**src/rtl/mem_inorder_iq_pkg.sv**
```systemverilog
// Shared types for the in-order memory issue queue: the write, wake and read
// port structs, the stored payload layout and a small popcount helper.
package mem_inorder_iq_pkg;

   localparam int FETCH_WIDTH  = 4;
   localparam int WAKE_NUM     = 2;
   localparam int COMMIT_WIDTH = 2;
   localparam int AREG_W       = 5;
   localparam int PREG_W       = 6;
   localparam int CTL_W        = 8;
   localparam int XLEN         = 32;
   localparam int MIQ_QLEN     = 8;

   // Pointer for the default depth: index bits plus one wrap bit.
   typedef logic [$clog2(MIQ_QLEN):0] miq_ptr_t;

   typedef struct packed {
      logic [AREG_W-1:0] id;
      logic [PREG_W-1:0] pid;
      logic              valid;
      logic              forward_en;
   } src_op_t;

   typedef struct packed {
      logic              valid;
      logic [PREG_W-1:0] dst;
      logic [CTL_W-1:0]  ctl;
      logic [XLEN-1:0]   imm;
      logic [XLEN-1:0]   pc;
      src_op_t           src1;
      src_op_t           src2;
   } write_req_t;

   typedef struct packed {
      logic              valid;
      logic [PREG_W-1:0] id;
   } wake_req_t;

   // Full view of one queued uop as presented on the issue ports.
   typedef struct packed {
      logic              valid;
      logic [PREG_W-1:0] dst;
      logic [CTL_W-1:0]  ctl;
      logic [XLEN-1:0]   imm;
      logic [XLEN-1:0]   pc;
      src_op_t           src1;
      src_op_t           src2;
   } miq_entry_t;

   // Static part of an entry kept in the banked payload RAM.
   typedef struct packed {
      logic [PREG_W-1:0] dst;
      logic [CTL_W-1:0]  ctl;
      logic [XLEN-1:0]   imm;
      logic [XLEN-1:0]   pc;
      logic [AREG_W-1:0] src1Id;
      logic [AREG_W-1:0] src2Id;
   } miq_payload_t;

   typedef struct packed {
      miq_entry_t entry;
   } read_resp_t;

   // Number of set bits in a write-group valid mask.
   function automatic logic [$clog2(FETCH_WIDTH):0] popcount_wvalid(input logic [FETCH_WIDTH-1:0] mask);
      logic [$clog2(FETCH_WIDTH):0] cnt;
      cnt = '0;
      for (int i = 0; i < FETCH_WIDTH; i++) begin
         cnt = cnt + {{$clog2(FETCH_WIDTH){1'b0}}, mask[i]};
      end
      return cnt;
   endfunction

endpackage

```
**src/rtl/mem_inorder_iq_compactor.sv**
```systemverilog
// Maps a sparse write-group valid mask onto payload banks: the n-th valid slot
// lands in bank (base + n) mod WNUM, so each bank receives at most one write.
module miq_compactor
   import mem_inorder_iq_pkg::*;
#(
   parameter int WNUM = 4
) (
   input  logic [WNUM-1:0]                      i_mask,
   input  logic [$clog2(WNUM)-1:0]              i_base,
   output logic [WNUM-1:0]                      o_bankEn,
   output logic [WNUM-1:0][$clog2(WNUM)-1:0]    o_bankSel,
   output logic [$clog2(WNUM):0]                o_cnt
);

   localparam int SEL_W = $clog2(WNUM);

   logic [SEL_W-1:0] w_rank;
   logic [SEL_W-1:0] w_bank;

   // Walk the slots in program order, giving each valid one the next bank.
   always_comb begin
      o_bankEn  = '0;
      o_bankSel = '0;
      w_rank    = '0;
      w_bank    = '0;
      for (int i = 0; i < WNUM; i++) begin
         if (i_mask[i]) begin
            w_bank            = i_base + w_rank;
            o_bankEn[w_bank]  = 1'b1;
            o_bankSel[w_bank] = SEL_W'(i);
            w_rank            = w_rank + SEL_W'(1);
         end
      end
   end

   assign o_cnt = popcount_wvalid(i_mask);

endmodule

```
**src/rtl/mem_inorder_iq.sv**
```systemverilog
// In-order issue queue for the memory pipe. Circular buffer with wrap-bit
// pointers; accepts a compacted write group, tracks operand readiness from
// wake/retire broadcasts and issues the oldest run of ready uops.
module mem_inorder_iq
   import mem_inorder_iq_pkg::*;
#(
   parameter int QLEN = 8,
   parameter int WNUM = 4,
   parameter int RNUM = 2
) (
   input  logic                             clk,
   input  logic                             reset,
   input  logic                             i_flush,
   input  logic                             i_wen,
   input  write_req_t [WNUM-1:0]            i_write,
   input  logic                             i_stall,
   input  wake_req_t  [WAKE_NUM-1:0]        i_wake,
   input  wake_req_t  [COMMIT_WIDTH-1:0]    i_retire,
   output read_resp_t [RNUM-1:0]            o_read,
   output logic [$clog2(QLEN):0]            o_free_cnt,
   output logic                             o_full
);

   localparam int IDX_W = $clog2(QLEN);
   localparam int PTR_W = IDX_W + 1;
   localparam int SEL_W = $clog2(WNUM);
   localparam int NW_W  = SEL_W + 1;
   localparam int K_W   = $clog2(RNUM) + 1;

   logic [PTR_W-1:0]  r_head;
   logic [PTR_W-1:0]  r_tail;
   logic [PTR_W-1:0]  r_freeCnt;
   logic [QLEN-1:0]   r_valid;
   logic [QLEN-1:0]   r_v1;
   logic [QLEN-1:0]   r_v2;
   logic [QLEN-1:0]   r_f1;
   logic [QLEN-1:0]   r_f2;
   logic [PREG_W-1:0] r_p1 [QLEN];
   logic [PREG_W-1:0] r_p2 [QLEN];
   miq_payload_t      r_pay [QLEN];

   logic                        w_full;
   logic                        w_accept;
   logic [WNUM-1:0]             w_mask;
   logic [WNUM-1:0]             w_bankEn;
   logic [WNUM-1:0][SEL_W-1:0]  w_bankSel;
   logic [NW_W-1:0]             w_nw;
   logic [NW_W-1:0]             w_nwAcc;
   logic [IDX_W-1:0]            w_bankIdx [WNUM];
   logic [PREG_W-1:0]           w_wrP1 [WNUM];
   logic [PREG_W-1:0]           w_wrP2 [WNUM];
   logic [WNUM-1:0]             w_wrV1;
   logic [WNUM-1:0]             w_wrV2;
   logic [WNUM-1:0]             w_wrF1;
   logic [WNUM-1:0]             w_wrF2;
   miq_payload_t                w_wrPay [WNUM];
   logic [IDX_W-1:0]            w_rdIdx [RNUM];
   logic [RNUM-1:0]             w_rdy;
   logic                        w_run;
   logic [K_W-1:0]              w_k;

   function automatic logic wakeHit(input logic [PREG_W-1:0] pid, input wake_req_t [WAKE_NUM-1:0] req);
      logic hit;
      hit = 1'b0;
      for (int j = 0; j < WAKE_NUM; j++) begin
         if (req[j].valid && (req[j].id == pid)) hit = 1'b1;
      end
      return hit;
   endfunction

   function automatic logic retireHit(input logic [PREG_W-1:0] pid, input wake_req_t [COMMIT_WIDTH-1:0] req);
      logic hit;
      hit = 1'b0;
      for (int j = 0; j < COMMIT_WIDTH; j++) begin
         if (req[j].valid && (req[j].id == pid)) hit = 1'b1;
      end
      return hit;
   endfunction

   assign w_full     = (r_freeCnt < PTR_W'(WNUM));
   assign o_full     = w_full;
   assign o_free_cnt = r_freeCnt;
   assign w_accept   = i_wen && !w_full;
   assign w_nwAcc    = w_accept ? w_nw : '0;

   for (genvar i = 0; i < WNUM; i++) begin : g_mask
      assign w_mask[i] = i_write[i].valid;
   end

   miq_compactor #(.WNUM(WNUM)) u_compactor (
      .i_mask    (w_mask),
      .i_base    (r_tail[SEL_W-1:0]),
      .o_bankEn  (w_bankEn),
      .o_bankSel (w_bankSel),
      .o_cnt     (w_nw)
   );

   // Each bank's target row is the free slot at tail + (bank - tail) mod WNUM;
   // the selected uop's operands are pre-matched against this cycle's broadcasts.
   for (genvar b = 0; b < WNUM; b++) begin : g_bank
      logic [SEL_W-1:0] w_off;
      assign w_off        = SEL_W'(b) - r_tail[SEL_W-1:0];
      assign w_bankIdx[b] = r_tail[IDX_W-1:0] + IDX_W'(w_off);
      assign w_wrP1[b]    = i_write[w_bankSel[b]].src1.pid;
      assign w_wrP2[b]    = i_write[w_bankSel[b]].src2.pid;
      assign w_wrV1[b]    = i_write[w_bankSel[b]].src1.valid | wakeHit(w_wrP1[b], i_wake) | retireHit(w_wrP1[b], i_retire);
      assign w_wrV2[b]    = i_write[w_bankSel[b]].src2.valid | wakeHit(w_wrP2[b], i_wake) | retireHit(w_wrP2[b], i_retire);
      assign w_wrF1[b]    = i_write[w_bankSel[b]].src1.forward_en & ~retireHit(w_wrP1[b], i_retire);
      assign w_wrF2[b]    = i_write[w_bankSel[b]].src2.forward_en & ~retireHit(w_wrP2[b], i_retire);
      assign w_wrPay[b]   = '{dst:    i_write[w_bankSel[b]].dst,
                              ctl:    i_write[w_bankSel[b]].ctl,
                              imm:    i_write[w_bankSel[b]].imm,
                              pc:     i_write[w_bankSel[b]].pc,
                              src1Id: i_write[w_bankSel[b]].src1.id,
                              src2Id: i_write[w_bankSel[b]].src2.id};
   end

   for (genvar i = 0; i < RNUM; i++) begin : g_rdIdx
      assign w_rdIdx[i] = r_head[IDX_W-1:0] + IDX_W'(i);
      assign w_rdy[i]   = r_valid[w_rdIdx[i]] & r_v1[w_rdIdx[i]] & r_v2[w_rdIdx[i]];
   end

   // Issue count: length of the ready run starting at head, so a stalled head blocks everyone.
   always_comb begin
      w_k   = '0;
      w_run = 1'b1;
      for (int i = 0; i < RNUM; i++) begin
         w_run = w_run & w_rdy[i];
         if (w_run) w_k = w_k + K_W'(1);
      end
      if (i_stall || i_flush) w_k = '0;
   end

   // Drive the issue window from head onward; only the first k slots are marked valid.
   always_comb begin
      o_read = '0;
      for (int i = 0; i < RNUM; i++) begin
         o_read[i].entry.valid           = (K_W'(i) < w_k);
         o_read[i].entry.dst             = r_pay[w_rdIdx[i]].dst;
         o_read[i].entry.ctl             = r_pay[w_rdIdx[i]].ctl;
         o_read[i].entry.imm             = r_pay[w_rdIdx[i]].imm;
         o_read[i].entry.pc              = r_pay[w_rdIdx[i]].pc;
         o_read[i].entry.src1.id         = r_pay[w_rdIdx[i]].src1Id;
         o_read[i].entry.src1.pid        = r_p1[w_rdIdx[i]];
         o_read[i].entry.src1.valid      = r_v1[w_rdIdx[i]];
         o_read[i].entry.src1.forward_en = r_f1[w_rdIdx[i]];
         o_read[i].entry.src2.id         = r_pay[w_rdIdx[i]].src2Id;
         o_read[i].entry.src2.pid        = r_p2[w_rdIdx[i]];
         o_read[i].entry.src2.valid      = r_v2[w_rdIdx[i]];
         o_read[i].entry.src2.forward_en = r_f2[w_rdIdx[i]];
      end
   end

   // Pointer, free-count and valid-bit bookkeeping; flush clears everything like reset.
   always_ff @(posedge clk) begin
      if (reset || i_flush) begin
         r_head    <= '0;
         r_tail    <= '0;
         r_valid   <= '0;
         r_freeCnt <= PTR_W'(QLEN);
      end else begin
         for (int i = 0; i < RNUM; i++) begin
            if (K_W'(i) < w_k) r_valid[w_rdIdx[i]] <= 1'b0;
         end
         for (int b = 0; b < WNUM; b++) begin
            if (w_accept && w_bankEn[b]) r_valid[w_bankIdx[b]] <= 1'b1;
         end
         r_head    <= r_head + PTR_W'(w_k);
         r_tail    <= r_tail + PTR_W'(w_nwAcc);
         r_freeCnt <= r_freeCnt + PTR_W'(w_k) - PTR_W'(w_nwAcc);
      end
   end

   // Operand readiness and payload: broadcasts update resident entries, then new writes overwrite their rows.
   always_ff @(posedge clk) begin
      for (int q = 0; q < QLEN; q++) begin
         if (wakeHit(r_p1[q], i_wake)) r_v1[q] <= 1'b1;
         if (wakeHit(r_p2[q], i_wake)) r_v2[q] <= 1'b1;
         if (retireHit(r_p1[q], i_retire)) begin
            r_v1[q] <= 1'b1;
            r_f1[q] <= 1'b0;
         end
         if (retireHit(r_p2[q], i_retire)) begin
            r_v2[q] <= 1'b1;
            r_f2[q] <= 1'b0;
         end
      end
      for (int b = 0; b < WNUM; b++) begin
         if (w_accept && w_bankEn[b]) begin
            r_p1[w_bankIdx[b]]  <= w_wrP1[b];
            r_p2[w_bankIdx[b]]  <= w_wrP2[b];
            r_v1[w_bankIdx[b]]  <= w_wrV1[b];
            r_v2[w_bankIdx[b]]  <= w_wrV2[b];
            r_f1[w_bankIdx[b]]  <= w_wrF1[b];
            r_f2[w_bankIdx[b]]  <= w_wrF2[b];
            r_pay[w_bankIdx[b]] <= w_wrPay[b];
         end
      end
   end

   // A write group presented while full is dropped; upstream should have held it.
   a_noWriteWhenFull: assert property (@(posedge clk) disable iff (reset || i_flush) !(i_wen && w_full))
      else $warning("[mem_inorder_iq] write group dropped while queue full");

endmodule
```
**config.mk**
```make
export PLATFORM = asap7
export DESIGN_NAME = mem_inorder_iq
export DESIGN_NICKNAME = d
export VERILOG_FILES = /design/src/rtl/mem_inorder_iq_pkg.sv /design/src/rtl/mem_inorder_iq_compactor.sv /design/src/rtl/mem_inorder_iq.sv
export SDC_FILE = /design/constraint.sdc
export NUM_CORES = 2
export LEC_CHECK = 0
export BUFFER_PORTS_ARGS = -buffer_cell BUFx2_ASAP7_75t_R
export CAP_MARGIN = 20
export CORE_AREA = 0.8 0.8 41.5 49.8
export CORNER = TC
export CTS_CLUSTER_DIAMETER = 40
export DETAILED_ROUTE_END_ITERATION = 7
export DIE_AREA = 0 0 42.3 50.6
export PLACE_DENSITY = 0.75
export SETUP_SLACK_MARGIN = 20.0
export SLEW_MARGIN = 20
export SYNTH_ARGS = -nofsm -noshare
export SYNTH_HDL_FRONTEND = slang
export SYNTH_SLANG_ARGS = --single-unit
```
**constraint.sdc**
```tcl
# times in ps, capacitances in fF
create_clock -name clk -period 840 [get_ports clk]
set_clock_uncertainty 10 [all_clocks]
set_input_delay 0 -clock clk [delete_from_list [all_inputs] [get_ports clk]]
set_output_delay 0 -clock clk [all_outputs]
set_load 1 [all_outputs]
```
Yosys cells after proc, flatten, opt, wreduce, memory -nomap -nowiden
Memory sizes are Yosys's and may differ from the RTL's. A register that Yosys moved wholly into a read port is not among the register bits.
Index checks and enable logic that the tools add are counted.
{"block": "totals", "register_bits": 52, "ramBits": 800, "mem_bits_ro": 0, "mem_count": 3, "in_bits": 453, "latchBits": 0}
{"block": "classes", "n_div": 0, "n_eq_ne": 96, "addsub": 22, "n_mux": 266, "reduce_logical": 114, "shift": 0, "bitwise": 52, "order_cmp": 27, "n_mul": 0}
{"name": "r_pay", "depth": 8, "word_bits": 88, "read_ports": 2, "rd_ports_with_merged_regs": 1, "write_ports": 4, "line_no": "mem_inorder_iq.sv:40", "rtl": "miq_payload_t r_pay [QLEN];"}
{"name": "r_p1", "depth": 8, "word_bits": 6, "read_ports": 10, "rd_ports_with_merged_regs": 1, "write_ports": 4, "line_no": "mem_inorder_iq.sv:38", "rtl": "logic [PREG_W-1:0] r_p1 [QLEN];"}
{"name": "r_p2", "depth": 8, "word_bits": 6, "read_ports": 10, "rd_ports_with_merged_regs": 1, "write_ports": 4, "line_no": "mem_inorder_iq.sv:39", "rtl": "logic [PREG_W-1:0] r_p2 [QLEN];"}
{"cell": "105-bit binary-select mux with 2-bit select", "count": 4}
{"cell": "6-bit equality test", "count": 96}
{"cell": "104-bit two-way mux", "count": 4}
{"cell": "8-bit two-way mux", "count": 29}
{"cell": "1-bit two-way mux", "count": 174}
{"cell": "8-bit bitwise mux", "count": 16}
{"cell": "1-bit logical AND", "count": 111}
{"cell": "8-bit OR", "count": 5}
{"cell": "1-bit binary-select mux with 3-bit select", "count": 10}
{"cell": "2-bit by 3-bit < comparator with 1-bit output, second input constant", "count": 8}
{"cell": "3-bit by 4-bit < comparator with 1-bit output, second input constant", "count": 6}
{"cell": "1-bit demux with 3-bit select", "count": 6}
{"cell": "3-bit by 1-bit >= comparator with 1-bit output, second input constant", "count": 6}
{"cell": "8-bit AND", "count": 2}
{"cell": "4-bit two-way mux", "count": 4}
{"cell": "8-bit inverter", "count": 2}
{"cell": "1-bit OR", "count": 16}
{"cell": "2-bit two-way mux", "count": 7}
{"cell": "1-bit AND", "count": 13}
{"cell": "3-bit by 2-bit adder with 3-bit output", "count": 4}
{"cell": "2-bit demux with 2-bit select", "count": 3}
{"cell": "3-bit two-way mux", "count": 4}
{"cell": "4-bit OR", "count": 3}
{"cell": "4-bit by 2-bit adder with 4-bit output", "count": 2}
{"cell": "22 further kinds", "count": 42}

Logic depth before layout (Yosys ltp)
{"block": "logic_depth", "word_depth": 29, "depth_mapped": 17}

Cells and area by module
From an unflattened synthesis, not the netlist that was laid out.
{"block": "hier_totals", "hier_cells": 8950, "area_unflattened_um2": 1024.099}
{"mod": "mem_inorder_iq", "n_inst": 1, "cells_per_inst": 8863, "seq_area_each_um2": 247.860, "area_each_um2": 1015.103}
{"mod": "miq_compactor", "n_inst": 1, "cells_per_inst": 87, "seq_area_each_um2": 0.000, "area_each_um2": 8.996}

Worst setup path before layout
OpenSTA, ideal clock, no wires.
{"block": "synth_path", "path_type": "register to register", "start": "reg r_head[1]", "end": "reg r_freeCnt[3], in the netlist o_free_cnt[3]", "setup_slack_ps": 249.9, "period_less_slack_ps": 590.1, "arrival_time_ps": 574.2, "setup_time_ps": 6.0, "path_buffers": 4, "t_required_ps": 824.0, "stages_incl_launch_ff": 17, "path_cell_list": "DFFHQNx1 -> BUFx2 -> BUFx2 -> BUFx2 -> OA211x2 -> OA21x2 -> AO21x1 -> AND3x1 -> AND3x1 -> BUFx2 -> INVx1 -> FAx1 -> FAx1 -> FAx1 -> XNOR2x2 -> OR3x1 -> AO21x1"}
{"block": "synth_via", "elab_chain_cells": 10, "word_cells_on_any_way": 24, "cone_classes": "4 x add/sub; 15 x mux; 5 x bitwise"}
{"item": "start, declared", "line_no": "mem_inorder_iq.sv:30", "rtl": "logic [PTR_W-1:0] r_head;"}
{"item": "start signal, assigned", "line_no": "mem_inorder_iq.sv:168", "rtl": "r_head <= r_head + PTR_W'(w_k);"}
{"item": "3-bit by 1-bit adder with 3-bit output / 1-bit binary-select mux with 3-bit select (equally long branches)", "line_no": "mem_inorder_iq.sv:119, mem_inorder_iq.sv:120"}
{"item": "1-bit binary-select mux with 3-bit select / 1-bit two-way mux (equally long branches)", "line_no": "mem_inorder_iq.sv:120", "rtl": "assign w_rdy[i] = r_valid[w_rdIdx[i]] & r_v1[w_rdIdx[i]] & r_v2[w_rdIdx[i]];"}
{"item": "1-bit two-way mux (implied by the code) / 1-bit AND (equally long branches)", "line_no": "mem_inorder_iq.sv:120"}
{"item": "1-bit AND", "line_no": "mem_inorder_iq.sv:120"}
{"item": "1-bit AND / 1-bit two-way mux (equally long branches)", "line_no": "mem_inorder_iq.sv:120, mem_inorder_iq.sv:129"}
{"item": "1-bit AND / 2-bit by 1-bit adder with 2-bit output (equally long branches)", "line_no": "mem_inorder_iq.sv:128, mem_inorder_iq.sv:129"}
{"item": "2-bit two-way mux (*)", "line_no": "mem_inorder_iq.sv:129", "rtl": "if (w_run) w_k = w_k + K_W'(1);"}
{"item": "2-bit two-way mux (*)", "line_no": "mem_inorder_iq.sv:131", "rtl": "if (i_stall || i_flush) w_k = '0;"}
{"item": "4-bit by 2-bit adder with 4-bit output (*)", "line_no": "mem_inorder_iq.sv:170", "rtl": "r_freeCnt <= r_freeCnt + PTR_W'(w_k) - PTR_W'(w_nwAcc);"}
{"item": "4-bit by 3-bit subtractor with 4-bit output (*)", "line_no": "mem_inorder_iq.sv:170"}
{"item": "end signal, assigned", "line_no": "mem_inorder_iq.sv:160", "rtl": "r_freeCnt <= PTR_W'(QLEN);"}
{"item": "end signal, assigned", "line_no": "mem_inorder_iq.sv:170"}
{"item": "end, declared", "line_no": "mem_inorder_iq.sv:32", "rtl": "logic [PTR_W-1:0] r_freeCnt;"}
Mark *: on every way between the ends. The rest lies on a longest branch, timed or not. The select of a mux whose other input is x is not followed.
A chain may end at the register's enable or synchronous reset.

==> results.toml <==
[routing]
dr_wl_m3_mm = 19.8
drc = 0
wl_per_cell_um = 3.41
ant_nets = 0
drt-m2-wl_mm = 10.7
routed_wl_mm = 41.1
drtIter0Drc = 3112
vias = 108000
via_per_inst = 8.96
wl_m4_mm = 7.49
first_pass_iters = 5

[timing]
slew_headroom = 0.0115
slew_violations = 0
max_freq_ghz = 1.27
worst_pin_slew_ps = 316
min_period_ps = 785
rsz0062_at_grt = "false"
finalHoldViolations = 3
layout_worst_path_cycle_share = 0.934
whs_ps = -3.92
setup_viol = 0
tns_ps = 0

[clocking]
clock_latency_ps = 97
cts-resized-gates = 0
root_buffer = "BUFx16f"
cts_tree = "built"
numCtsBuffers = 48
cts_sinks = 850
h-tree-depth = 2
clk_pin_slew_ps = 20
cts_setup_buffers = 0
clk_path_buf_depth = 3

[synthesis]
yosysSeqAreaShare = 0.228
synth.net_count = 9997
yosysTopAreaCell = "DFFHQNx1"
synth_top_area_share = 0.228
postSynthAreaPerCell_sq_um = 0.114
syn_inst = 9537
ys_ff_latch = 850
synthArstFlopShare = 0
synth_cell_type_count = 52
synth.cell_area_sq_um = 1090
ys_warn_count = 1
ys.flop_type = "DFFHQNx1"
synth.most_common_cell = "AO21x1"
ys_top_cells_by_area = "DFFHQNx1, AO21x1, OA211x2"
synthTopCellsByCount = "AO21x1, NAND2x1, OA211x2"

[global_routing]
grt_pass1_vias = 95600
grt_first_pass_wirelength_mm = 57.4
overflow = 0
grt_usage = 0.219
grt_max_degree = 164

[die]
core-area_sq_um = 1990
io_pins = 668
rows = 181
die_y_um = 50.6
fp.dieArea_sq_um = 2140
initial_core_util = 0.546
dieWidth_um = 42.3

[setup_path]
setup.worst_path.start = "r_tail[0]"
worstPathCellList = "BUFx3, XNOR2x2, NAND2x1, OAI21x1, BUFx6f, BUFx10, BUFx24, NAND2x1, BUFx2, OA211x2, BUFx2, NOR2x1, BUFx2, AO21x1, BUFx2"
reg2reg_from = "r_tail[0]"
critPathBufInv = 8
path_common_cell = "BUFx2"
startpoint_type = "flip-flop"
critPathKind = "flip-flop to flip-flop"
crit_slowest_cell = "NAND2x1"
cp_data_arrival_time_ps = 862
crit_family = "buffers and inverters"
max_stage_delay_ps = 107
required_ps = 918
cp_max_fo = 56
end_kind = "flip-flop"

[run_status]
status = "complete, but fails checks"
violations = "negative hold slack"

[hold_path]
hold_start = "i_write[0]"
hp-class = "input port to flip-flop"

[finish]
fin_nets = 12000
diodes = 0
final_cells = 12000
drive_above_1_share = 0.494
area_growth_pct = 17.7

[placement]
placedCellCount = 9900
hpwlAfterDp_mm = 25.6
io_buffers = 667
gp_congestion = 0.731

[pwr]
ir_drop_mv = 4.03
power_leakage_nw = 1120
power_density_nw_per_um2 = 6200

[flow_run]
maxCapViolations = 0
## registers in the layout, indices dropped and copies added (netlist names)
| signal | flops |
|---|---|
| r_p2 | 48 |
| r_valid | 8 |
| r_f1 | 8 |
| r_pay | 704 |
| r_p1 | 48 |
| r_tail | 3 |
| r_head | 3 |
| r_f2 | 8 |
| o_free_cnt | 4 |
| r_v1 | 8 |
| r_v2 | 8 |
## tightest hold or removal path: stages
cell and delay, ps:
BUFx2 19, AO21x1 21, AND2x2 18, AO21x1 28
AO32x1 30
## per-layer routing
metal | part of all wire | vias up | GRT usage
M3 | 0.48 | 12400 | 0.461
M2 | 0.26 | 56000 | 0.436
M6 | 0.0018 | 22 | 0.00129
M1 | - | 37000 | -
M5 | 0.073 | 92 | 0.0947
M4 | 0.18 | 2348 | 0.0733
M7 | 0.0018 | - | 0.00320
## path summary, 6_finish.rpt
| check | to | slack, ps | depth (start not counted) |
|---|---|---|---|
| worst min register to register | r_pay[3][4] | 41 | 1 |
| worst min-delay path | r_f2[7] | -4 | 5 |
| worst max-delay path | r_pay[1][59] | 55 | 15 |
| worst max register to register | r_pay[1][59] | 55 | 15 |
## report_power, final
group | internal (mW) | switching (mW) | leakage (nW)
Sequential | 2.13 | 0.482 | 192
Clock | 0.660 | 0.477 | 41.5
Combinational | 2.37 | 1.80 | 886
## stage by stage
step                      utilization  hold slack [ps]  area, sq um  total power [mW]  worst slack, ps
after floorplan                     -             13.3         1090              5.70              250
after global placement          0.553             40.9         1100              6.29              112
after detailed placement        0.553             41.3         1100              6.33              116
after CTS                       0.640            -31.9         1270              7.80              113
after global routing            0.643            0.558         1280              8.09             60.3
final                           0.643            -3.92         1280              7.92             55.3
## kinds of logic (layout without fill, tap and decap cells)
group                      after synthesis  count (layout)  synth area share
and+or+nand+nor                       3319            3319             0.273
AOI/OAI and AO/OA                     3313            3313             0.334
buffers and inverters                 1547            3593            0.0895
xor gates and xnor gates               501             501            0.0740
DFF                                    850             850             0.228
adders and majority gates                7               7           0.00132
## area by class of cell
cell class | count | area (sq um)
inverters | 591 | 26.1
repair buffers | 2913 | 223
flip-flops and latches | 850 | 248
well taps | 453 | 13.2
multi-input cells | 7140 | 741
clock inverters | 18 | 2.60
fillers | 9486 | 709
clock buffers | 71 | 24.5
## layout by cell type, fill, tap and decap left out, types with 33 or more instances in the layout
cell type / instances
BUFx24: 49
OA211x2: 983
OAI22x1: 42
INVx1: 584
XNOR2x2: 147
OR3x1: 185
AO221x1: 33
BUFx2: 2708
XOR2x2: 353
AND2x2: 529
BUFx6f: 57
BUFx3: 131
NOR2x1: 902
OA21x2: 321
AOI21x1: 257
OR2x2: 175
OAI21x1: 70
AND3x1: 141
DFFHQNx1: 847
NAND2x1: 1077
OR4x1: 55
AO21x1: 1310
OA222x2: 84
AND4x1: 200
## timing repair
action / in CTS / in global routing
endpoints found under the setup margin: 0 / 19
hold buffers: 1999 / 37
hold endpoints to repair: 840 / 42
(Power assumes the default switching activity.)
